The PDK used here is ASAP7 with modified .lib files: the timing, capacitance and power values were changed, while the .lef, .gds and wire RC files are unchanged. All results below are for the modified .lib, and differ from what the original PDK gives.

<file path="src/rtl/seg6_scan_driver.sv">
// Time-multiplexed 6-digit 7-segment scan driver with per-slot dead time,
// leading-zero blanking, decimal-point mask and once-per-frame input latching.
module seg6_scan_driver #(
    parameter int DIV            = 50000,
    parameter int BLANK_CYCLES   = 500,
    parameter int SEG_ACTIVE_LOW = 1,
    parameter int DIG_ACTIVE_LOW = 1
) (
    input  logic        clk_clk,
    input  logic        reset_reset,
    input  logic [23:0] seg6_export,
    input  logic        lz_blank,
    input  logic [5:0]  dp_mask,
    output logic [7:0]  seg_out,
    output logic [5:0]  dig_sel,
    output logic        frame_tick
);

    localparam int CW = $clog2(DIV);
    localparam logic [CW-1:0] CNT_MAX   = CW'(DIV - 1);
    localparam logic [CW-1:0] CNT_BLANK = CW'(BLANK_CYCLES);
    localparam logic [7:0]    SEG_INV   = (SEG_ACTIVE_LOW != 0) ? 8'hFF : 8'h00;
    localparam logic [5:0]    DIG_INV   = (DIG_ACTIVE_LOW != 0) ? 6'h3F : 6'h00;

    generate
        if (DIV < 2 || BLANK_CYCLES < 0 || BLANK_CYCLES >= DIV) begin : g_bad_params
            $error("seg6_scan_driver: need DIV >= 2 and 0 <= BLANK_CYCLES < DIV");
        end
    endgenerate

    logic [CW-1:0] cnt;
    logic [2:0]    idx;
    logic [23:0]   shadow_val;
    logic [5:0]    shadow_dp;

    logic          frame_start;
    logic [23:0]   src_val;
    logic [5:0]    src_dp;
    logic [3:0]    nib;
    logic          lz_hit;
    logic          slot_active;
    logic [7:0]    seg_next;
    logic [5:0]    dig_next;

    function automatic logic [6:0] decode(input logic [3:0] n);
        logic [6:0] s;
        case (n)
            4'h0: s = 7'h3F;
            4'h1: s = 7'h06;
            4'h2: s = 7'h5B;
            4'h3: s = 7'h4F;
            4'h4: s = 7'h66;
            4'h5: s = 7'h6D;
            4'h6: s = 7'h7D;
            4'h7: s = 7'h07;
            4'h8: s = 7'h7F;
            4'h9: s = 7'h6F;
            4'hA: s = 7'h77;
            4'hB: s = 7'h7C;
            4'hC: s = 7'h39;
            4'hD: s = 7'h5E;
            4'hE: s = 7'h79;
            default: s = 7'h71;
        endcase
        return s;
    endfunction

    // The capture cycle forwards the incoming value so a zero-length blank
    // window still shows the freshly latched frame.
    always_comb begin
        frame_start = (cnt == '0) && (idx == 3'd0);
        src_val     = frame_start ? seg6_export : shadow_val;
        src_dp      = frame_start ? dp_mask : shadow_dp;
        nib         = src_val[{idx, 2'b00} +: 4];
        lz_hit      = lz_blank && (idx != 3'd0) && ((src_val >> {idx, 2'b00}) == 24'd0);
        slot_active = (cnt >= CNT_BLANK);
        seg_next    = 8'h00;
        dig_next    = 6'h00;
        if (slot_active) begin
            seg_next = {src_dp[idx], lz_hit ? 7'h00 : decode(nib)};
            dig_next = 6'd1 << idx;
        end
    end

    always_ff @(posedge clk_clk) begin
        if (reset_reset) begin
            cnt        <= '0;
            idx        <= 3'd0;
            shadow_val <= 24'd0;
            shadow_dp  <= 6'd0;
            seg_out    <= SEG_INV;
            dig_sel    <= DIG_INV;
            frame_tick <= 1'b0;
        end else begin
            if (cnt == CNT_MAX) begin
                cnt <= '0;
                idx <= (idx == 3'd5) ? 3'd0 : idx + 3'd1;
            end else begin
                cnt <= cnt + CW'(1);
            end
            if (frame_start) begin
                shadow_val <= seg6_export;
                shadow_dp  <= dp_mask;
            end
            seg_out    <= seg_next ^ SEG_INV;
            dig_sel    <= dig_next ^ DIG_INV;
            frame_tick <= frame_start;
        end
    end

endmodule

</file>
<file path="config.mk">
export PLATFORM = asap7
export DESIGN_NAME = seg6_scan_driver
export DESIGN_NICKNAME = d
export VERILOG_FILES = /design/src/rtl/seg6_scan_driver.sv
export SDC_FILE = /design/constraint.sdc
export NUM_CORES = 1
export LEC_CHECK = 0
export ABC_AREA = 1
export BC_NLDM_LIB_FILES = /design/modified/asap7sc7p5t_AO_RVT_FF_nldm_211120.lib /design/modified/asap7sc7p5t_INVBUF_RVT_FF_nldm_220122.lib /design/modified/asap7sc7p5t_OA_RVT_FF_nldm_211120.lib /design/modified/asap7sc7p5t_SIMPLE_RVT_FF_nldm_211120.lib /design/modified/asap7sc7p5t_SEQ_RVT_FF_nldm_220123.lib
export BUFFER_PORTS_ARGS = -buffer_cell BUFx2_ASAP7_75t_R
export CAP_MARGIN = 20
export CORE_ASPECT_RATIO = 0.8
export CORE_MARGIN = 1
export CORE_UTILIZATION = 35
export CORNER = BC
export CTS_BUF_LIST = BUFx4_ASAP7_75t_R BUFx8_ASAP7_75t_R
export DETAILED_ROUTE_END_ITERATION = 6
export PLACE_DENSITY = 0.52
export SLEW_MARGIN = 15
export SYNTH_ARGS = -nofsm -noshare
export SYNTH_HDL_FRONTEND = slang
export SYNTH_SLANG_ARGS = --single-unit
</file>
<file path="constraint.sdc">
# times in ps, capacitances in fF
create_clock -name clk_clk -period 421 [get_ports clk_clk]
set_input_delay 105.25 -clock clk_clk [delete_from_list [all_inputs] [get_ports clk_clk]]
set_output_delay 105.25 -clock clk_clk [all_outputs]
set_load 3 [all_outputs]
</file>
<file path="asap7_excerpts/config.mk">
# Excerpt of asap7/config.mk
# The design's config.mk overrides what is set with ?=.
export DONT_USE_CELLS          = *x1p*_ASAP7* *xp*_ASAP7*
export DONT_USE_CELLS          += SDF* ICG*
export MIN_ROUTING_LAYER       ?= M2
export MIN_CLK_ROUTING_LAYER   ?= M4
export MAX_ROUTING_LAYER       ?= M7
</file>
<file path="asap7_excerpts/tech.lef">
# Excerpt of asap7/lef/asap7_tech_1x_201209.lef
LAYER M2
  TYPE ROUTING ;
  DIRECTION HORIZONTAL ;
  WIDTH 0.018 ;
  PITCH 0.045 0.036 ;
END M2
LAYER M3
  TYPE ROUTING ;
  DIRECTION VERTICAL ;
  PITCH 0.036 ;
  WIDTH 0.018 ;
END M3
LAYER M4
  TYPE ROUTING ;
  DIRECTION HORIZONTAL ;
  PITCH 0.048 ;
  WIDTH 0.024 ;
END M4
LAYER M5
  TYPE ROUTING ;
  DIRECTION VERTICAL ;
  PITCH 0.048 ;
  WIDTH 0.024 ;
END M5
LAYER M6
  TYPE ROUTING ;
  DIRECTION HORIZONTAL ;
  PITCH 0.064 ;
  WIDTH 0.032 ;
END M6
LAYER M7
  TYPE ROUTING ;
  DIRECTION VERTICAL ;
  PITCH 0.064 ;
  WIDTH 0.032 ;
  TYPE ROUTING ;
  DIRECTION VERTICAL ;
END M7
# Excerpt of asap7/lef/asap7sc7p5t_28_R_1x_220121a.lef
SITE asap7sc7p5t
  CLASS CORE ;
  SIZE 0.054 BY 0.270 ;
END asap7sc7p5t
</file>
<file path="asap7_excerpts/setRC.tcl">
# Excerpt of asap7/setRC.tcl
# kohm/um and fF/um, for estimates until the routed wires are extracted.
set_layer_rc -layer M2 -resistance 4.62311E-02 -capacitance 1.84542E-01
set_layer_rc -layer M3 -resistance 3.63251E-02 -capacitance 1.53955E-01
set_layer_rc -layer M4 -resistance 2.03083E-02 -capacitance 1.89434E-01
set_layer_rc -layer M5 -resistance 1.93005E-02 -capacitance 1.71593E-01
set_layer_rc -layer M6 -resistance 1.18619E-02 -capacitance 1.76146E-01
set_layer_rc -layer M7 -resistance 1.25311E-02 -capacitance 1.47030E-01
set_wire_rc -signal -resistance 3.23151E-02 -capacitance 1.73323E-01
set_wire_rc -clock -resistance 5.13971E-02 -capacitance 1.44549E-01
</file>
<file path="asap7_excerpts/modified/cells.lib">
/* Modified .lib (not the original ASAP7 values) */
/* Excerpt of the modified library that the flow read. Cells: for some kinds of gate, the type with
   the most total area after synthesis (run 1). It also covers part of the worst setup path after
   synthesis (run 1). Delay tables are given for some arcs of that path, cut to the rows and columns
   near its slews and loads. Where several tables fit an arc's edges, the slowest sets its delay;
   tables that set no delay on this path are left out. The other tables are samples, cut to their
   first index points. All files have the units and conditions of the first. Everything else is left
   out. */
/* /design/modified/asap7sc7p5t_AO_RVT_FF_nldm_211120.lib (modified) */
library (asap7sc7p5t_AO_RVT_FF_nldm_211120) {
  delay_model : table_lookup;
  capacitive_load_unit (1,ff);
  leakage_power_unit : "1pW";
  time_unit : "1ps";
  voltage_unit : "1V";
  nom_voltage : 0.77;
  lu_table_template (delay_template_7x7_x1) {
    variable_1 : input_net_transition;
    variable_2 : total_output_net_capacitance;
  }
  power_lut_template (power_template_7x7_x1) {
    variable_1 : input_transition_time;
    variable_2 : total_output_net_capacitance;
  }
  cell (AO21x1_ASAP7_75t_R) {
    area : 0.08748;
    pin (Y) {
      direction : output;
      function : "(A1 * A2) + (B)";
      max_capacitance : 46.08;
      timing () {
        related_pin : "B";
        timing_sense : positive_unate;
        timing_type : combinational;
        when : "(!A1 * A2)";
        cell_rise (delay_template_7x7_x1) {
          index_1 ("5, 10, 20");
          index_2 ("0.72, 1.44");
          values ( \
            "6.51609, 7.86095", \
            "7.45403, 8.78119", \
            "8.79058, 10.1452" \
          );
        }
      }
    }
    pin (A1) {
      direction : input;
      capacitance : 0.595208;
      rise_capacitance : 0.595208;
      fall_capacitance : 0.587133;
    }
    pin (A2) {
      direction : input;
      capacitance : 0.608806;
      rise_capacitance : 0.608806;
      fall_capacitance : 0.608641;
    }
    pin (B) {
      direction : input;
      capacitance : 0.609084;
      rise_capacitance : 0.601745;
      fall_capacitance : 0.609084;
    }
  }
  cell (AOI21x1_ASAP7_75t_R) {
    area : 0.11664;
    leakage_power () {
      value : 98.567;
    }
    pin (Y) {
      direction : output;
      function : "(!A1 * !B) + (!A2 * !B)";
      max_capacitance : 23.04;
      internal_power () {
        related_pin : "B";
        when : "(!A1 * !A2)";
        rise_power (power_template_7x7_x1) {
          index_1 ("5, 10");
          index_2 ("0.36, 0.72, 1.44");
          values ( \
            "0.19488, 0.197749, 0.200731", \
            "0.1916, 0.193192, 0.196" \
          );
        }
      }
    }
    pin (A1) {
      direction : input;
      capacitance : 1.1902;
      rise_capacitance : 1.17435;
      fall_capacitance : 1.1902;
    }
    pin (A2) {
      direction : input;
      capacitance : 1.04618;
      rise_capacitance : 1.04529;
      fall_capacitance : 1.04618;
    }
    pin (B) {
      direction : input;
      capacitance : 1.19196;
      rise_capacitance : 1.19196;
      fall_capacitance : 1.18956;
    }
  }
}
/* /design/modified/asap7sc7p5t_INVBUF_RVT_FF_nldm_220122.lib (modified) */
library (asap7sc7p5t_INVBUF_RVT_FF_nldm_211120) {
  lu_table_template (delay_template_7x7_x1) {
    variable_1 : input_net_transition;
    variable_2 : total_output_net_capacitance;
  }
  cell (BUFx2_ASAP7_75t_R) {
    area : 0.0729;
    leakage_power () {
      value : 185.264;
    }
    pin (Y) {
      direction : output;
      function : "A";
      max_capacitance : 92.16;
      timing () {
        related_pin : "A";
        timing_sense : positive_unate;
        timing_type : combinational;
        cell_rise (delay_template_7x7_x1) {
          index_1 ("5, 10, 20");
          index_2 ("1.44, 2.88, 5.76");
          values ( \
            "9.11143, 10.7535, 13.6653", \
            "10.2062, 11.8441, 14.7577", \
            "12.1465, 13.7741, 16.6803" \
          );
        }
      }
    }
    pin (A) {
      direction : input;
      capacitance : 0.698221;
      rise_capacitance : 0.698221;
      fall_capacitance : 0.697814;
    }
  }
  cell (INVx1_ASAP7_75t_R) {
    area : 0.04374;
    leakage_power () {
      value : 54.7952;
    }
    pin (Y) {
      direction : output;
      function : "!A";
      max_capacitance : 46.08;
      timing () {
        related_pin : "A";
        timing_sense : negative_unate;
        timing_type : combinational;
        cell_rise (delay_template_7x7_x1) {
          index_1 ("5, 10, 20");
          index_2 ("0.72, 1.44, 2.88");
          values ( \
            "3.39772, 4.68966, 7.21948", \
            "4.36463, 5.78979, 8.30821", \
            "5.73298, 7.62604, 10.609" \
          );
        }
      }
    }
    pin (A) {
      direction : input;
      capacitance : 0.950365;
      rise_capacitance : 0.950312;
      fall_capacitance : 0.950365;
    }
  }
}
/* /design/modified/asap7sc7p5t_OA_RVT_FF_nldm_211120.lib (modified) */
library (asap7sc7p5t_OA_RVT_FF_nldm_211120) {
  lu_table_template (delay_template_7x7_x1) {
    variable_1 : input_net_transition;
    variable_2 : total_output_net_capacitance;
  }
  cell (OAI21x1_ASAP7_75t_R) {
    area : 0.11664;
    leakage_power () {
      value : 132.783;
    }
    pin (Y) {
      direction : output;
      function : "(!A1 * !A2) + (!B)";
      max_capacitance : 46.08;
      timing () {
        related_pin : "A2";
        timing_sense : negative_unate;
        timing_type : combinational;
        cell_fall (delay_template_7x7_x1) {
          index_1 ("5, 10");
          index_2 ("0.72, 1.44, 2.88, 5.76");
          values ( \
            "4.17568, 5.1852, 7.16428, 11.0779", \
            "4.78713, 5.86356, 7.85312, 11.7839" \
          );
        }
      }
    }
    pin (A1) {
      direction : input;
      capacitance : 1.42509;
      rise_capacitance : 1.42509;
      fall_capacitance : 1.40866;
    }
    pin (A2) {
      direction : input;
      capacitance : 1.24076;
      rise_capacitance : 1.23925;
      fall_capacitance : 1.24076;
    }
    pin (B) {
      direction : input;
      capacitance : 1.58572;
      rise_capacitance : 1.58501;
      fall_capacitance : 1.58572;
    }
  }
}
/* /design/modified/asap7sc7p5t_SIMPLE_RVT_FF_nldm_211120.lib (modified) */
library (asap7sc7p5t_SIMPLE_RVT_FF_nldm_250407) {
  lu_table_template (delay_template_7x7) {
    variable_1 : input_net_transition;
    variable_2 : total_output_net_capacitance;
  }
  power_lut_template (power_template_7x7) {
    variable_1 : input_transition_time;
    variable_2 : total_output_net_capacitance;
  }
  cell (AND3x1_ASAP7_75t_R) {
    area : 0.08748;
    cell_leakage_power : 124.451;
    leakage_power () {
      value : 124.451;
    }
    pin (Y) {
      direction : output;
      function : "(A * B * C)";
      max_capacitance : 46.08;
      timing () {
        related_pin : "B";
        timing_sense : positive_unate;
        timing_type : combinational;
        cell_rise (delay_template_7x7) {
          index_1 ("5, 10");
          index_2 ("0.72, 1.44, 2.88");
          values ( \
            "9.72805, 11.2387, 13.819", \
            "10.2768, 11.783, 14.366" \
          );
        }
      }
      internal_power () {
        related_pin : "C";
        rise_power (power_template_7x7) {
          index_1 ("5, 10, 20");
          index_2 ("0.72, 1.44, 2.88");
          values ( \
            "0.365746, 0.375679, 0.387664", \
            "0.354961, 0.364787, 0.37681", \
            "0.344955, 0.351383, 0.362093" \
          );
        }
      }
    }
    pin (A) {
      direction : input;
      capacitance : 0.908118;
      rise_capacitance : 0.906867;
      fall_capacitance : 0.908118;
    }
    pin (B) {
      direction : input;
      capacitance : 0.851301;
      rise_capacitance : 0.851301;
      fall_capacitance : 0.835774;
    }
    pin (C) {
      direction : input;
      capacitance : 0.89713;
      rise_capacitance : 0.89713;
      fall_capacitance : 0.880534;
    }
  }
  cell (NAND2x1_ASAP7_75t_R) {
    area : 0.08748;
    cell_leakage_power : 185.478;
    leakage_power () {
      value : 185.478;
    }
    pin (Y) {
      direction : output;
      function : "(!A) + (!B)";
      max_capacitance : 46.08;
      timing () {
        related_pin : "A";
        timing_sense : negative_unate;
        timing_type : combinational;
        cell_rise (delay_template_7x7) {
          index_1 ("5, 10");
          index_2 ("0.72, 1.44");
          values ( \
            "6.82435, 8.58634", \
            "8.2667, 10.0392" \
          );
        }
      }
    }
    pin (A) {
      direction : input;
      capacitance : 1.48899;
      rise_capacitance : 1.48899;
      fall_capacitance : 1.44253;
    }
    pin (B) {
      direction : input;
      capacitance : 1.49116;
      rise_capacitance : 1.48894;
      fall_capacitance : 1.49116;
    }
  }
  cell (NOR2x1_ASAP7_75t_R) {
    area : 0.08748;
    cell_leakage_power : 106.884;
    leakage_power () {
      value : 106.884;
    }
    pin (Y) {
      direction : output;
      function : "(!A * !B)";
      max_capacitance : 46.08;
      timing () {
        related_pin : "A";
        timing_sense : negative_unate;
        timing_type : combinational;
        cell_rise (delay_template_7x7) {
          index_1 ("5, 10");
          index_2 ("0.72, 1.44, 2.88");
          values ( \
            "6.17799, 7.89804, 11.2622", \
            "7.28769, 9.06264, 12.4437" \
          );
        }
      }
    }
    pin (A) {
      direction : input;
      capacitance : 1.03497;
      rise_capacitance : 1.00011;
      fall_capacitance : 1.03497;
    }
    pin (B) {
      direction : input;
      capacitance : 1.04898;
      rise_capacitance : 1.04898;
      fall_capacitance : 1.04712;
    }
  }
  cell (OR2x2_ASAP7_75t_R) {
    area : 0.08748;
    cell_leakage_power : 148.451;
    leakage_power () {
      value : 148.451;
    }
    pin (Y) {
      direction : output;
      function : "(A) + (B)";
      max_capacitance : 92.16;
      timing () {
        related_pin : "A";
        timing_sense : positive_unate;
        timing_type : combinational;
        cell_rise (delay_template_7x7) {
          index_1 ("5, 10");
          index_2 ("1.44, 2.88, 5.76");
          values ( \
            "9.71292, 11.3145, 14.1379", \
            "10.7742, 12.3716, 15.2003" \
          );
        }
      }
    }
    pin (A) {
      direction : input;
      capacitance : 0.752096;
      rise_capacitance : 0.735579;
      fall_capacitance : 0.752096;
    }
    pin (B) {
      direction : input;
      capacitance : 0.749375;
      rise_capacitance : 0.749375;
      fall_capacitance : 0.748627;
    }
  }
  cell (XOR2x2_ASAP7_75t_R) {
    area : 0.16038;
    cell_leakage_power : 399.032;
    leakage_power () {
      value : 399.032;
    }
    pin (Y) {
      direction : output;
      function : "(A * !B) + (!A * B)";
      max_capacitance : 92.16;
      timing () {
        related_pin : "A";
        timing_sense : non_unate;
        timing_type : combinational;
        cell_rise (delay_template_7x7) {
          index_1 ("5, 10");
          index_2 ("1.44, 2.88, 5.76");
          values ( \
            "12.2049, 13.5708, 15.896", \
            "12.9801, 14.3483, 16.673" \
          );
        }
      }
    }
    pin (A) {
      direction : input;
      capacitance : 1.27466;
      rise_capacitance : 1.17596;
      fall_capacitance : 1.27466;
    }
    pin (B) {
      direction : input;
      capacitance : 1.38463;
      rise_capacitance : 1.38463;
      fall_capacitance : 1.37626;
    }
  }
}
/* /design/modified/asap7sc7p5t_SEQ_RVT_FF_nldm_220123.lib (modified) */
library (asap7sc7p5t_SEQ_RVT_FF_nldm_220123) {
  lu_table_template (delay_template_7x7) {
    variable_1 : input_net_transition;
    variable_2 : total_output_net_capacitance;
  }
  power_lut_template (passive_power_template_7x1) {
    variable_1 : input_transition_time;
  }
  cell (DFFHQNx1_ASAP7_75t_R) {
    area : 0.2916;
    leakage_power () {
      value : 316.466;
    }
    pin (QN) {
      direction : output;
      function : "IQN";
      max_capacitance : 46.08;
      timing () {
        related_pin : "CLK";
        timing_sense : non_unate;
        timing_type : rising_edge;
        cell_rise (delay_template_7x7) {
          index_1 ("5, 10");
          index_2 ("0.72, 1.44, 2.88");
          values ( \
            "29.0292, 31.8941, 36.5783", \
            "30.3819, 33.2126, 37.9021" \
          );
        }
      }
    }
    pin (CLK) {
      direction : input;
      capacitance : 0.736034;
      rise_capacitance : 0.729603;
      fall_capacitance : 0.736034;
      internal_power () {
        when : "(!D * !QN)";
        fall_power (passive_power_template_7x1) {
          index_1 ("5, 10, 20");
          values ( \
            "0.489058, 0.485111, 0.481597" \
          );
        }
      }
    }
    pin (D) {
      direction : input;
      capacitance : 0.876103;
      rise_capacitance : 0.876103;
      fall_capacitance : 0.873151;
    }
    ff (IQN,IQNN) {
      clocked_on : "CLK";
      next_state : "!D";
    }
  }
}
</file>
The following results are with the modified .lib, not the original.
# [Word-level counts from Yosys, hierarchy flattened]
# Memory sizes are Yosys's and may differ from the RTL's.
# Index checks and enable logic that the tools add are counted.
[classes] n_addsub=2 n_lt_le_gt_ge=2 n_eq_ne=2 shifts=3 mux=8 bitwise_logic=2 n_reduce_logical=8
[ops] op="zero test 24 bit" n=1
[ops] op="two-way mux 24 bit" n=1
[ops] op="indexed part select 24 x 6 -> 4 bit" n=1
[ops] op=">> shifter 24 x 5 -> 24 bit" n=1
[ops] op="adder 16 x 1 -> 16 bit, second input constant" n=1
[ops] op="== test 16 bit, second input constant" n=1
[ops] op="greater-or-equal comparator 16 x 9 -> 1 bit, second input constant" n=1
[ops] op="zero test 16 bit" n=1
[ops] op="two-way mux 6 bit" n=2
[ops] op="two-way mux 8 bit" n=1
[ops] op="inverter 8 bit" n=1
[ops] op="two-way mux 7 bit" n=1
[ops] op="inverter 6 bit" n=1
[ops] op="<< shifter 1 x 3 -> 6 bit, first input constant" n=1
[ops] op="less-than comparator 3 x 4 -> 1 bit, second input constant" n=1
[ops] op="adder 3 x 1 -> 3 bit, second input constant" n=1
[ops] op="binary-select mux 1 bit (select 3 bit)" n=1
[ops] op="== test 3 bit, second input constant" n=1
[ops] op="logical AND 1 bit" n=3
[ops] op="zero test 3 bit" n=1
[ops] op="two-way mux 3 bit" n=1
[ops] op="nonzero test 3 bit" n=1
[ops] op="OR reduction 2 bit" n=1
[ops] op="two-way mux 1 bit" n=1
[totals] reg_bits=64 mem_bits_ro=112 input_bits=33 out_inout_bits=15 elab_cells=35 mem_count=1
[mem_list] memory="(no name shown)" words=16 word_bits=7 rd=1 rd_ports_with_merged_regs=0 write_ports=0 line="47" text="case (n)"

# [Depth between registers and ports, before layout]
# Gate-level depths: netlist (run 1).
[depth] ltp_word=9 mapped_depth=16 mapped_depth_nobuf=15

# [Worst setup path after synthesis (run 1)]
# OpenSTA, ideal clock, no wires.
[synth_path] path_kind="in2reg" from="in seg6_export[13]" to="reg seg_out[1]" setup_ps=12.8 arrival_time_ps=203.6 required_time_ps=408.2 path_slack_ps=204.5 cell_stages=12 n_path_buf=0 path_cell_list="INVx1 > AND3x1 > OAI21x1 > AND2x2 > INVx1 > OAI21x1 > AOI21x1 > AND2x2 > AND3x1 > AOI21x1 > INVx1 > AO21x1"
[synth_between] elab_chain_len=7 elab_cells_between_ends=9 cone_classes="shift: 2; mux: 3; bitwise: 1; reduce/logical: 2; memory: 1"
[synth_lines] element="start, declared" line="11" text="input logic [23:0] seg6_export,"
[synth_lines] element="two-way mux 24 bit (*)"
[synth_lines] element="parallel branches: the longest is 3 deep, another holds memory read (16 x 7 bit)"
[synth_lines] element="two-way mux 7 bit (*)" line="80" text="seg_next = {src_dp[idx], lz_hit ? 7'h00 : decode(nib)};"
[synth_lines] element="two-way mux 8 bit (*)" line="79" text="if (slot_active) begin"
[synth_lines] element="inverter 8 bit (no line) (*)"
[synth_lines] element="end signal, assigned" line="105" text="seg_out <= seg_next ^ SEG_INV;"
[synth_lines] element="end, declared" line="14" text="output logic [7:0] seg_out,"
# Every way passes the cells marked *.
# A chain may end at the register's enable or synchronous reset.

# [Worst setup path after layout (run 1)]
[layout_path] from="reg idx[1]" to="reg seg_out[0]"
[layout_between] elab_chain_len=9 elab_cells_between_ends=13 cone_classes="shift: 2; mux: 3; bitwise: 1; reduce/logical: 6; memory: 1"
[layout_lines] element="start, declared" line="32" text="logic [2:0] idx;"
[layout_lines] element="start signal, assigned" line="97" text="idx <= (idx == 3'd5) ? 3'd0 : idx + 3'd1;"
[layout_lines] element="parallel branches: the longest is 6 deep, another holds memory read (16 x 7 bit)"
[layout_lines] element="two-way mux 7 bit (*)" line="80"
[layout_lines] element="two-way mux 8 bit (*)" line="79"
[layout_lines] element="inverter 8 bit (no line) (*)"
# Marked as above.

# [The excerpt's cells in the synthesized netlist (run 1)]
[synth_cell_usage] cell="DFFHQNx1" n=64 total_area_um2=18.662
[synth_cell_usage] cell="AOI21x1" n=52 total_area_um2=6.065
[synth_cell_usage] cell="AND3x1" n=55 total_area_um2=4.811
[synth_cell_usage] cell="NOR2x1" n=43 total_area_um2=3.762
[synth_cell_usage] cell="INVx1" n=77 total_area_um2=3.368
[synth_cell_usage] cell="OAI21x1" n=28 total_area_um2=3.266
[synth_cell_usage] cell="AO21x1" n=36 total_area_um2=3.149
[synth_cell_usage] cell="NAND2x1" n=17 total_area_um2=1.487
[synth_cell_usage] cell="BUFx2" n=12 total_area_um2=0.875
[synth_cell_usage] cell="OR2x2" n=2 total_area_um2=0.175
[synth_cell_usage] cell="XOR2x2" n=1 total_area_um2=0.160
[synth_cell_usage] cell="other types (17)" n=94 total_area_um2=9.710
[synth_cell_usage] cell="total" n=481 total_area_um2=55.491

# [Slew, load and delay along the worst setup path after synthesis (run 1)]
# OpenSTA, ideal clock, no wires.
[synth_path_start] path_kind="in2reg" input_arrival_ps=105.2
[synth_arcs] cell="INVx1" arc="A to Y" edge_in_out="fall to rise" input_slew_ps=0.0 fanout=2 load_cap_fF=1.45 cell_delay_ps=3.6 t_out_ps=108.9
[synth_arcs] cell="AND3x1" arc="B to Y" edge_in_out="rise to rise" input_slew_ps=6.2 fanout=1 load_cap_fF=1.24 cell_delay_ps=11.0 t_out_ps=119.8
[synth_arcs] cell="OAI21x1" arc="A2 to Y" edge_in_out="rise to fall" input_slew_ps=7.1 fanout=2 load_cap_fF=1.91 cell_delay_ps=6.1 t_out_ps=125.9
[synth_arcs] cell="AND2x2" arc="A to Y" edge_in_out="fall to fall" input_slew_ps=14.0 fanout=2 load_cap_fF=2.00 cell_delay_ps=10.8 t_out_ps=136.8
[synth_arcs] cell="INVx1" arc="A to Y" edge_in_out="fall to rise" input_slew_ps=5.0 fanout=1 load_cap_fF=1.24 cell_delay_ps=4.3 t_out_ps=141.1
[synth_arcs] cell="OAI21x1" arc="A2 to Y" edge_in_out="rise to fall" input_slew_ps=6.1 fanout=1 load_cap_fF=1.05 cell_delay_ps=4.8 t_out_ps=145.9
[synth_arcs] cell="AOI21x1" arc="A2 to Y" edge_in_out="fall to rise" input_slew_ps=7.6 fanout=4 load_cap_fF=3.42 cell_delay_ps=9.5 t_out_ps=155.4
[synth_arcs] cell="AND2x2" arc="B to Y" edge_in_out="rise to rise" input_slew_ps=15.9 fanout=3 load_cap_fF=2.30 cell_delay_ps=11.1 t_out_ps=166.5
[synth_arcs] cell="AND3x1" arc="B to Y" edge_in_out="rise to rise" input_slew_ps=6.4 fanout=2 load_cap_fF=2.09 cell_delay_ps=12.6 t_out_ps=179.0
[synth_arcs] cell="AOI21x1" arc="A2 to Y" edge_in_out="rise to fall" input_slew_ps=9.8 fanout=4 load_cap_fF=5.52 cell_delay_ps=10.5 t_out_ps=189.5
[synth_arcs] cell="INVx1" arc="A to Y" edge_in_out="fall to rise" input_slew_ps=18.2 fanout=2 load_cap_fF=1.20 cell_delay_ps=6.7 t_out_ps=196.2
[synth_arcs] cell="AO21x1" arc="B to Y" edge_in_out="rise to rise" input_slew_ps=8.1 fanout=1 load_cap_fF=0.88 cell_delay_ps=7.4 t_out_ps=203.6
[synth_path_end] arrival_time_ps=203.6 required_time_ps=408.2 path_slack_ps=204.5

The following results are with the modified .lib, not the original.
==> results.txt, run 1 <==
The initial core utilization was 0.3570; the worst voltage drop across the vdd grid was 2.530 mV. Root cell of the clock tree: BUFx4. Global routing finished with a remaining overflow of 0. At the end of routability-driven placement, the weighted congestion stood at 0.5529.

The clock net in this run drives a total of 64 sinks. The worst min-delay path class was flip-flop to flip-flop. The first-pass GRT wire length was 1839 µm.

Routed via count divided by cell count: 6.593. At the end of the flow, the number of nets in the layout was 555. The first routing iteration left 61 violations.

The first detailed-routing pass ran for 3 iterations. For the number of buffers inserted by post-CTS setup repair, the log shows 0. The post-layout instance count excluding filler cells is 609. Number of endpoints failing setup at the final stage: 0.

In this run, placement finished with an instance count of 593. Based on the critical path, the design can be clocked at up to 3455 MHz. The data arrival time of the worst path is 317 ps.

The number of global-route vias before repair is 3730, and the post-route clock period utilization is 0.6876. Sequential power share: 0.347. The clock-pin slew on the worst setup and hold paths is 15 ps.

The number of nets in the synthesized netlist is 514. The worst setup path is launched from a flip-flop. Synthesis inferred 64 register bits. The tools report the floorplan row count as 41. Floorplan die width: 16.08 µm. Subtracting the final worst setup slack from the clock period gives 289.5 ps. The number of warning messages in the yosys log is 1. Among the stages of the critical path, the cell type that occurs most often is OAI21x1. The synthesized netlist contains 28 unique library cells. The switching part of the total power was 0.4312; the slack of the critical path was 131.5 ps.

The proportion of power drawn by the clock network was 0.369. Kind of capture point of the worst setup path: a flip-flop. TritonCTS built the clock tree. The number of buffers added by the clock tree synthesis step was 9; the final routed DRC violation total was 0. Port buffering added 47 buffers.

Overall track demand over capacity in global routing: 0.06698. Most common cell after layout, fill and taps aside: INVx1. The share of post-route cells with drive strength above 1 is 0.2619, and the post-synthesis area per instance is 0.1154 µm². In this run the deepest clock path goes through 2 buffers. In the layout the commonest cells are INVx1, DFFHQNx1, AND3x1. The slowest stage of the critical path is the DFFHQNx1 cell.

The cell count after synthesis came out at 481. The logs give 1115 µm for the total length of routed wires and 0.0002768 W for the internal power consumption. The run finished with clean final reports. The routed length per instance came out at 1.831 µm.

The count of vias placed by the detailed router is 4015, and the synthesis-to-layout area growth is 10.69%. The remaining number of nets flagged by the antenna check after routing is 0, and the transition at the pin with the smallest max-transition slack is 117.8 ps. The logs give 0.6318 for the worst relative slew slack and 0.0002099 W for the net switching power. The pin count of the biggest net entering global routing was 37; the aggregate negative setup slack was 0 ps. In this run the static leakage power is 73.20 nW. For the count of boundary I/O pins, the log shows 48. By startpoint and endpoint, the worst setup path is classified as flip-flop to flip-flop. Walking the worst path, the cells encountered are AND3x4 -> AND3x1 -> BUFx3 -> AND3x1 -> OAI21x1 -> AND2x2 -> OAI21x1 -> AOI21x1 -> INVx1 -> AOI21x1 -> AO21x1 -> AND2x2 -> OAI21x1. Timing analysis after detailed placement gives a worst setup slack of 133.8 ps. After floorplanning, the core was sized to cover 155.4 µm².

On the final layout, the worst clock skew is 2.886 ps. The longest individual stage delay on the worst path is 72 ps. The sequential element share of the synthesized area was 0.3363; the placed wire-length estimate after detailed placement was 848.2 µm.

The maximum net fanout on the critical path came out at 24. The source-to-sink clock delay at the later pin of the worst-skew pair is 35 ps, and the combined area of all synthesized cells is 55.49 µm². The floorplan step defined a die boundary enclosing 213.2 µm². The floorplan die height was 13.26 µm. Buffers inserted to repair hold after CTS numbered 0. Number of H-tree levels: 3. Power spread over the standard cell area amounts to 7924 nW/µm².

Final number of max-transition violations: 0. Number of hold violations in the final report: 0. The post-route cell area is 61.43 µm². Summing internal, switching and leakage power gives 0.0004867 W. For the antenna diode count, the log shows 0. Setup repair after global routing left no endpoint under its margin. The number of gates resized after CTS was 0.

Once placement finished, the instance area stood at 59.79 µm². The tools report the part of the total power dissipated in combinational logic as 0.284. The logs give 449 ps for the required arrival time at the worst endpoint and 0 for the number of maximum-capacitance violations.
==> synth_stat cells <==
library cell	instances	area share
AND2x2	51	0.080
AND2x4	1	0.0026
AND3x1	55	0.087
AND3x4	1	0.0037
AND4x1	5	0.0092
AND5x1	1	0.0021
AO21x1	36	0.057
AO221x1	2	0.0053
AO22x1	1	0.0024
AO31x2	1	0.0042
AO32x1	1	0.0021
AOI211x1	2	0.0063
AOI21x1	52	0.11
AOI22x1	3	0.0079
BUFx2	12	0.016
BUFx3	3	0.0047
BUFx4f	1	0.0021
BUFx6f	3	0.0079
DFFHQNx1	64	0.34
INVx1	77	0.061
NAND2x1	17	0.027
NOR2x1	43	0.068
NOR3x1	1	0.0029
OA21x2	16	0.029
OAI21x1	28	0.059
OR2x2	2	0.0032
OR4x1	1	0.0018
XOR2x2	1	0.0029
==> power by group through the flow <==
stage	Combinational, W	Clock [W]	Sequential [W]
2_1_floorplan	0.000124	0	0.000174
3_3_place_gp	0.000138	0	0.000174
3_5_place_dp	0.000139	0	0.000174
4_1_cts	0.000139	0.000183	0.000169
5_1_grt	0.000146	0.000191	0.000169
6_report	0.000138	0.000180	0.000169
==> layout make-up <==
cell class,count,area (µm²)
flip-flops and latches,64,18.66
inverters,77,3.368
clock buffers,11,1.268
clock inverters,5,0.3645
fillers,824,94.00
well taps,82,2.391
multi-input cells,321,31.77
repair buffers,49,3.601
==> metal layers <==
metal  global-route usage  part of all wire  up-vias  wire [µm]
M1                      -                 -     1659          -
M2                 0.1686              0.47     2150        526
M7                      0                 0        -          0
M3                 0.1131              0.42      178        468
M5                0.01821             0.025        0         28
M6                      0                 0        0          0
M4                0.03088             0.083       28         92
==> stage by stage <==
step	utilization	hold slack (ps)
after global routing	0.3952	36.41
after global placement	0.3847	34.05
after detailed placement	0.3847	34.51
after CTS	0.3952	34.73
after floorplan	-	33.42
final	0.3952	34.37
==> cells by family after synthesis <==
group,after synthesis,synth area share
flip-flops,64,0.3363
buffers and inverters,96,0.09117
AND/OR/NAND/NOR,178,0.2872
AO/OA/AOI/OAI,142,0.2824
XOR/XNOR,1,0.002890
==> worst paths after layout <==
path / start / end / slack (ps) / depth (start not counted)
max: idx[1] / seg_out[0] / 132 / 13
max reg2reg: idx[1] / seg_out[0] / 132 / 13
min: shadow_val[21] / shadow_val[21] / 34 / 3
min reg2reg: shadow_val[21] / shadow_val[21] / 34 / 3
==> registers in the layout (all words and copies together) (netlist names) <==
| name | count |
|---|---|
| shadow_dp | 6 |
| idx | 3 |
| seg_out | 8 |
| frame_tick | 1 |
| shadow_val | 24 |
| cnt | 16 |
| dig_sel | 6 |
==> critical path, delay by kind of cell, from the launching register on <==
family / cells / cell delay, ps
AOI/OAI and AO/OA: 6 / 50
buffers and inverters: 2 / 47
DFF: 1 / 72
and+or+nand+nor: 5 / 97
Note: power is estimated with default switching activity, not from simulation.
==> run 2: changes to the inputs <==
Clock period 421 ps to 300 ps, I/O delays scaled along.
The following results are with the modified .lib, not the original.
==> run 2 against run 1 <==
  * Design area grew 0.71%
  * Global-route usage is essentially flat
  * Final cell count grew 0.66%
  * Sequential power grew 40%
  * Critical endpoint is now seg_out[1]
  * Largest power group unchanged
==> results.txt, run 2 (synthesis results as in run 1) <==
Leaving out fill and tap cells, the most frequent cell in the layout is INVx1. Count of vias placed by the detailed router: 4041. The layout has 852 filler cells. The analysis attributes to cell leakage a power of 74.87 nW.

Counting flops per register, the top entry is shadow_val. The run gives 0.5502 as the placer's final routability congestion estimate. The tree is rooted in a BUFx4.

For this design the ratio of total power to cell area is 10840 nW/µm². The pin count of the biggest net entering global routing is 24, and the count of boundary I/O pins is 48. The routed length per instance is 1.830 µm, and the net count of the finished layout is 560. Summing all flip-flop and latch instances after layout gives 18.66 µm². The number of flip-flops in the largest register was 24; the global-route congestion overflow total was 0.

The startpoint type of the worst setup path is a flip-flop. From bottom edge to top edge, the die measures 13.26 µm. Before antenna repair, the detailed router went through 3 iterations. The number of global-route vias before repair was 3904; the setup clock skew after layout was 3.046 ps.

For the total length of routed wires, the log shows 1122 µm. Post-CTS repair changed the size of 0 cells. The floorplan row count is 41.

The number of buffers inserted by port buffering was 47. Setup repair after global routing left no endpoint under its margin. The min-delay analysis places its worst path in the category flip-flop to flip-flop. Using the TritonRoute via totals, the vias-per-cell ratio works out to 6.592.

The number of buffers added by the clock tree synthesis step is 9. The worst relative slew slack is 0.7247, and the initial core utilization is 0.3570. STA classifies the critical path endpoint as a flip-flop. The data arrival time of the worst path is 268 ps.

The final number of max-transition violations was 0. The area growth from synthesis to layout is 11.48%. The run finished with clean final reports. The tools report the source-to-sink clock delay at the later pin of the worst-skew pair as 35 ps. At the worst endpoint, the required time is 330 ps. The run gives 0 as the remaining number of nets flagged by the antenna check after routing. The clock-pin slew on the worst setup and hold paths is 15 ps.

Hold timing on the final database bottoms out at a slack of 35.12 ps. Buffers inserted to repair hold after CTS numbered 0. The maximum clock insertion buffer count was 2; the shortest period the worst path allows was 237.5 ps. The logs give 80 for the number of violations reported at the end of detailed-routing iteration 0 and 213.2 µm² for the die area. The post-route clock period utilization works out to 0.7918. The worst voltage drop across the vdd grid is 2.590 mV. Timing would allow up to 4210 MHz.

The share of post-route cells with drive strength above 1 came out at 0.2674. The start-to-end type of the worst setup path was flip-flop to flip-flop. The largest registers in the layout are shadow_val x24, cnt x16, seg_out x8. The first global-routing pass estimated 1829 µm of wire.

The multi-input combinational cells in the finished layout cover a total of 31.77 µm². In the routed design, unresolved DRC markers number 0. The number of maximum-capacitance violations is 0, and the aggregate negative setup slack is 0 ps.

Leaving out fill and tap cells, the most frequent cells in the layout are INVx1, DFFHQNx1, AND3x1. The logs give 64 for the number of sinks handled by clock tree synthesis and 0 for the number of endpoints failing setup at the final stage. The number of buffers inserted by post-CTS setup repair is 0, and the antenna diode count is 0.

Number of hold violations in the final report: 0. The run gives 155.4 µm² as the core area. Along the worst path, the maximum fanout reaches 21.

The overall track demand over capacity in global routing was 0.06729. TritonCTS built the clock tree. The transition at the pin with the smallest max-transition slack came out at 88.11 ps. The H-tree was split into 3 levels. The die is 16.08 µm wide. The placed wire-length estimate after detailed placement was 868.1 µm.
[run 2: layout make-up]
cell class	count	area share
Clock buffer	12	0.02098
Clock inverter	3	0.003535
Inverter	77	0.05444
Multi-Input combinational cell	321	0.5136
Sequential cell	64	0.3017
Tap cell	82	0.03865
Timing Repair Buffer	54	0.06717
[run 2: worst paths after layout]
check	startpoint	endpoint	slack, ps	cells past startpoint
max reg2reg	idx[2]	seg_out[1]	62	14
min	shadow_val[21]	shadow_val[21]	35	3
min reg2reg	shadow_val[21]	shadow_val[21]	35	3
max	idx[2]	seg_out[1]	62	14
[run 2: layer usage]
metal	vias to the layer above	track usage	wire length [µm]
M6	0	0	0
M1	1668	-	-
M7	-	0	0
M2	2201	0.1667	549
M4	27	0.03107	76
M5	0	0.02012	31
M3	145	0.1142	464
[run 2: per-stage QoR]
step	area, µm²	utilization	setup slack, ps	cells	total power [W]
2_1_floorplan	55.49	-	96.91	481	0.0004175
3_3_place_gp	60.35	0.3883	64.72	598	0.0004393
3_5_place_dp	60.35	0.3883	64.55	598	0.0004403
4_1_cts	61.86	0.3980	66.12	613	0.0006775
5_1_grt	61.86	0.3980	54.28	613	0.0006973
6_report	61.86	0.3980	62.47	613	0.0006704
[run 2: critical path: stages (launching register included)]
cell and delay (ps):
DFFHQNx1 32, BUFx3 17, AND3x4 15, AND3x1 32
BUFx6f 20, AND3x1 16, OAI21x1 7, AO21x1 13
NAND2x1 8, AOI21x1 9, AND2x2 12, AND3x1 9
AOI21x1 14, INVx1 7, AO21x1 11
[run 2: report_power, final]
| group | leakage (nW) | internal [W] | switching, W |
|---|---|---|---|
| clock | 2.35 | 0.0000879 | 0.000150 |
| sequential | 20.7 | 0.000229 | 0.00000781 |
| combinational | 51.8 | 0.0000703 | 0.000125 |
==> run 3: changes to the inputs <==
Settings changed: PLACE_DENSITY 0.52 to 0.54.
Clock period 300 ps to 200 ps, I/O delays scaled along.
The following results are with the modified .lib, not the original.
==> run 3 against run 2 <==
  * Clock power is 47% higher
  * Hold slack worse by 11 ps
  * Power is 57% higher
  * Critical path depth is 1 higher
  * Highest routed layer unchanged
  * Largest cell class unchanged
  * Via count is 5.7% higher
  * Combinational power is 79% higher
  * Sequential share of layout area is 2.9 points lower
  * Non-clock buffer count is 56 higher
  * Clock-buffer cell count is 1 lower
  * Routed wire length is 8.9% higher
  * Clock skew is 0.23 ps higher
==> results.txt, run 3 (synthesis results as in run 1) <==
Power spread over the standard cell area amounts to 15400 nW/µm². The register with the most flip-flops in the layout has 24 of them. For the detailed-router iteration count before antenna repair, the log shows 4.

Startpoint of the worst register-to-register path: cnt[11]. Once detail routing completed, the nets flagged for antenna violations numbered 0. The logs give 0 ps for the aggregate negative setup slack and 0.332 for the part of the total power dissipated in combinational logic. The worst hold path belongs to the class primary input to flip-flop. The clock tree synthesis step divided the H-tree into 3 levels. In this run the vertical extent of the chip is 13.26 µm. The worst voltage drop across the vdd grid was 3.944 mV; the number of endpoints failing setup at the final stage was 0. The congestion estimate from routability-driven global placement came to 0.5523. Setup slack on the worst reg-to-reg path comes out at 6 ps.

The highest clock rate was 5158 MHz. The top cell types in the final layout, fill and taps aside, are INVx1, DFFHQNx1, BUFx3. The shortest period the worst path allows is 193.9 ps, and the number of buffers added by the clock tree synthesis step is 9. The net switching power was 0.0004425 W. The tools report the number of sinks handled by clock tree synthesis as 64.

Dividing the detail-routed wire length by the instance count gives 1.824 µm. The proportion of power drawn by the clock network is 0.332. The floorplan has 41 rows. The number of violations reported at the end of detailed-routing iteration 0 was 68. The worst setup path is launched from a flip-flop. The post-route clock period utilization came out at 0.9694. The die area was 213.2 µm². The register with the most flip-flops in the final layout is shadow_val.

For the pin with the worst max-slew slack, the measured transition is 85.45 ps. The final number of max-transition violations is 0. The tools report the root cell of the clock tree as BUFx4. The tools report the kind of capture point of the worst setup path as a flip-flop. The tightest hold path in the finished design has a slack of 24.24 ps.

The sequential power share came out at 0.336. The run gives 0.06929 as the overall track demand over capacity in global routing. The run gives 93.64 nW as the standby leakage power. The later pin in the worst-skew pair is clocked with a latency of 35 ps. Dividing the detail-routed via count by the number of cells gives 6.376.

Measured along the x axis, the die boundary spans 16.08 µm. The number of maximum-capacitance violations was 0; the number of hold violations in the final report was 0. The global-route congestion overflow total was 0. The largest registers in the layout are shadow_val x24, cnt x16, seg_out x8. The first global-routing pass estimated 1882 µm of wire. The share of post-route cells with drive strength above 1 is 0.3520. 48 I/O pins were placed. For the setup slack after placement, the log shows -2.639 ps. In the post-route analysis, the smallest setup slack over all paths is 6.114 ps.

The count of vias placed by the detailed router is 4272, and the placed wire-length estimate after detailed placement is 931 µm. The flow ran to the end, and the final reports show no timing, DRC or antenna violations. The count of buffers added on input and output ports is 47.

Start-to-end type of the worst setup path: flip-flop to flip-flop. The net count of the finished layout came out at 618. For the worst relative slew slack, the log shows 0.7330. The switching part of the total power is 0.4195, and the initial core utilization is 0.3570. For the worst setup path, the data arrival time is 226 ps. The logs give 0.0006123 W for the internal power consumption and 0 for the antenna diode count. Across the routed clock network, the largest skew measured is 3.279 ps.

Core area: 155.4 µm². The synthesis-to-layout area growth is 23.41%. Clock-pin slew was measured on the worst setup and hold paths at 14 ps. TritonCTS built the clock tree. The startpoint of the most critical setup path is cnt[11]. The number of global-route vias before repair is 3948.

The required arrival time at the worst endpoint was 232 ps; the pin count of the biggest net entering global routing was 19. The maximum net fanout on the critical path works out to 7. Wires add up to 1222 µm. The tools report the post-route cell area as 68.48 µm².

The library cell used most frequently in the layout, excluding fill and tap cells, is INVx1. In this run the deepest clock path goes through 2 buffers. The hold path startpoint was seg6_export[21]. The final routed DRC violation total came out at 0. The post-placement cell area was 64.41 µm².
run 3: cell count changes in the layout (fill, tap and decap cells not counted), moves of 2 or more:
cell	change
AND3x4	+5
BUFx3	+49
BUFx6f	+4
AND3x1	-6
BUFx12f	+3
AND2x4	+2
run 3: path summary, 6_finish.rpt:
| path | endpoint | depth (start not counted) |
|---|---|---|
| worst min register to register | shadow_val[21] | 3 |
| worst max register to register | seg_out[3] | 15 |
| worst min-delay path | shadow_val[21] | 3 |
| worst max-delay path | seg_out[3] | 15 |
run 3: power groups by stage:
stage / clock network (W) / logic [W] / registers [W]
after floorplan: 0 / 0.000263 / 0.000365
after global placement: 0 / 0.000324 / 0.000365
after detailed placement: 0 / 0.000325 / 0.000366
after CTS: 0.000357 / 0.000329 / 0.000355
after global routing: 0.000373 / 0.000366 / 0.000356
final: 0.000350 / 0.000350 / 0.000355
run 3: stage by stage:
| stage | cells | total power (W) | util |
|---|---|---|---|
| floorplan | 481 | 0.0006281 | - |
| detailed placement | 641 | 0.0006906 | 0.4144 |
| finish | 670 | 0.001055 | 0.4406 |
| global route | 670 | 0.001094 | 0.4406 |
| global placement | 641 | 0.0006893 | 0.4144 |
| CTS | 658 | 0.001041 | 0.4253 |
run 3: metal layers:
layer | track usage | vias up | share of wire | routed length, µm
M4 | 0.02760 | 37 | 0.083 | 102
M5 | 0.01725 | 0 | 0.023 | 28
M2 | 0.1768 | 2259 | 0.46 | 559
M3 | 0.1195 | 191 | 0.43 | 531
M7 | 0 | - | 0 | 0
M6 | 0 | 0 | 0 | 0
M1 | - | 1785 | - | -
run 3: what timing repair did:
| item | in CTS | in global routing |
|---|---|---|
| setup endpoints to repair | 3 | 7 |
| pin swaps | 1 | 15 |
| hold buffers | 0 | 0 |
| gates cloned | 0 | 2 |
| gates resized for setup | 0 | 17 |
| setup buffers | 3 | 10 |
run 3: final cells by class:
cell class,instances,area (µm²)
clock buffer,11,1.196
clock inverter,3,0.2333
fill,835,86.94
inverter,77,3.368
multi-input combinational,323,32.81
sequential,64,18.68
tap,82,2.391
timing repair buffer,110,9.812
run 3: worst max-delay path, stage by stage (launching register included):
cell and delay (ps):
DFFHQNx1 35, AND2x2 11, AND2x2 10, AND3x4 14, BUFx12f 10, BUFx12f 9, AND3x4 11, OAI21x1 6
AO21x1 13, AND2x2 10, OAI21x1 15, XOR2x2 16, AOI21x1 5, OAI21x1 6, AND3x1 11, INVx1 4
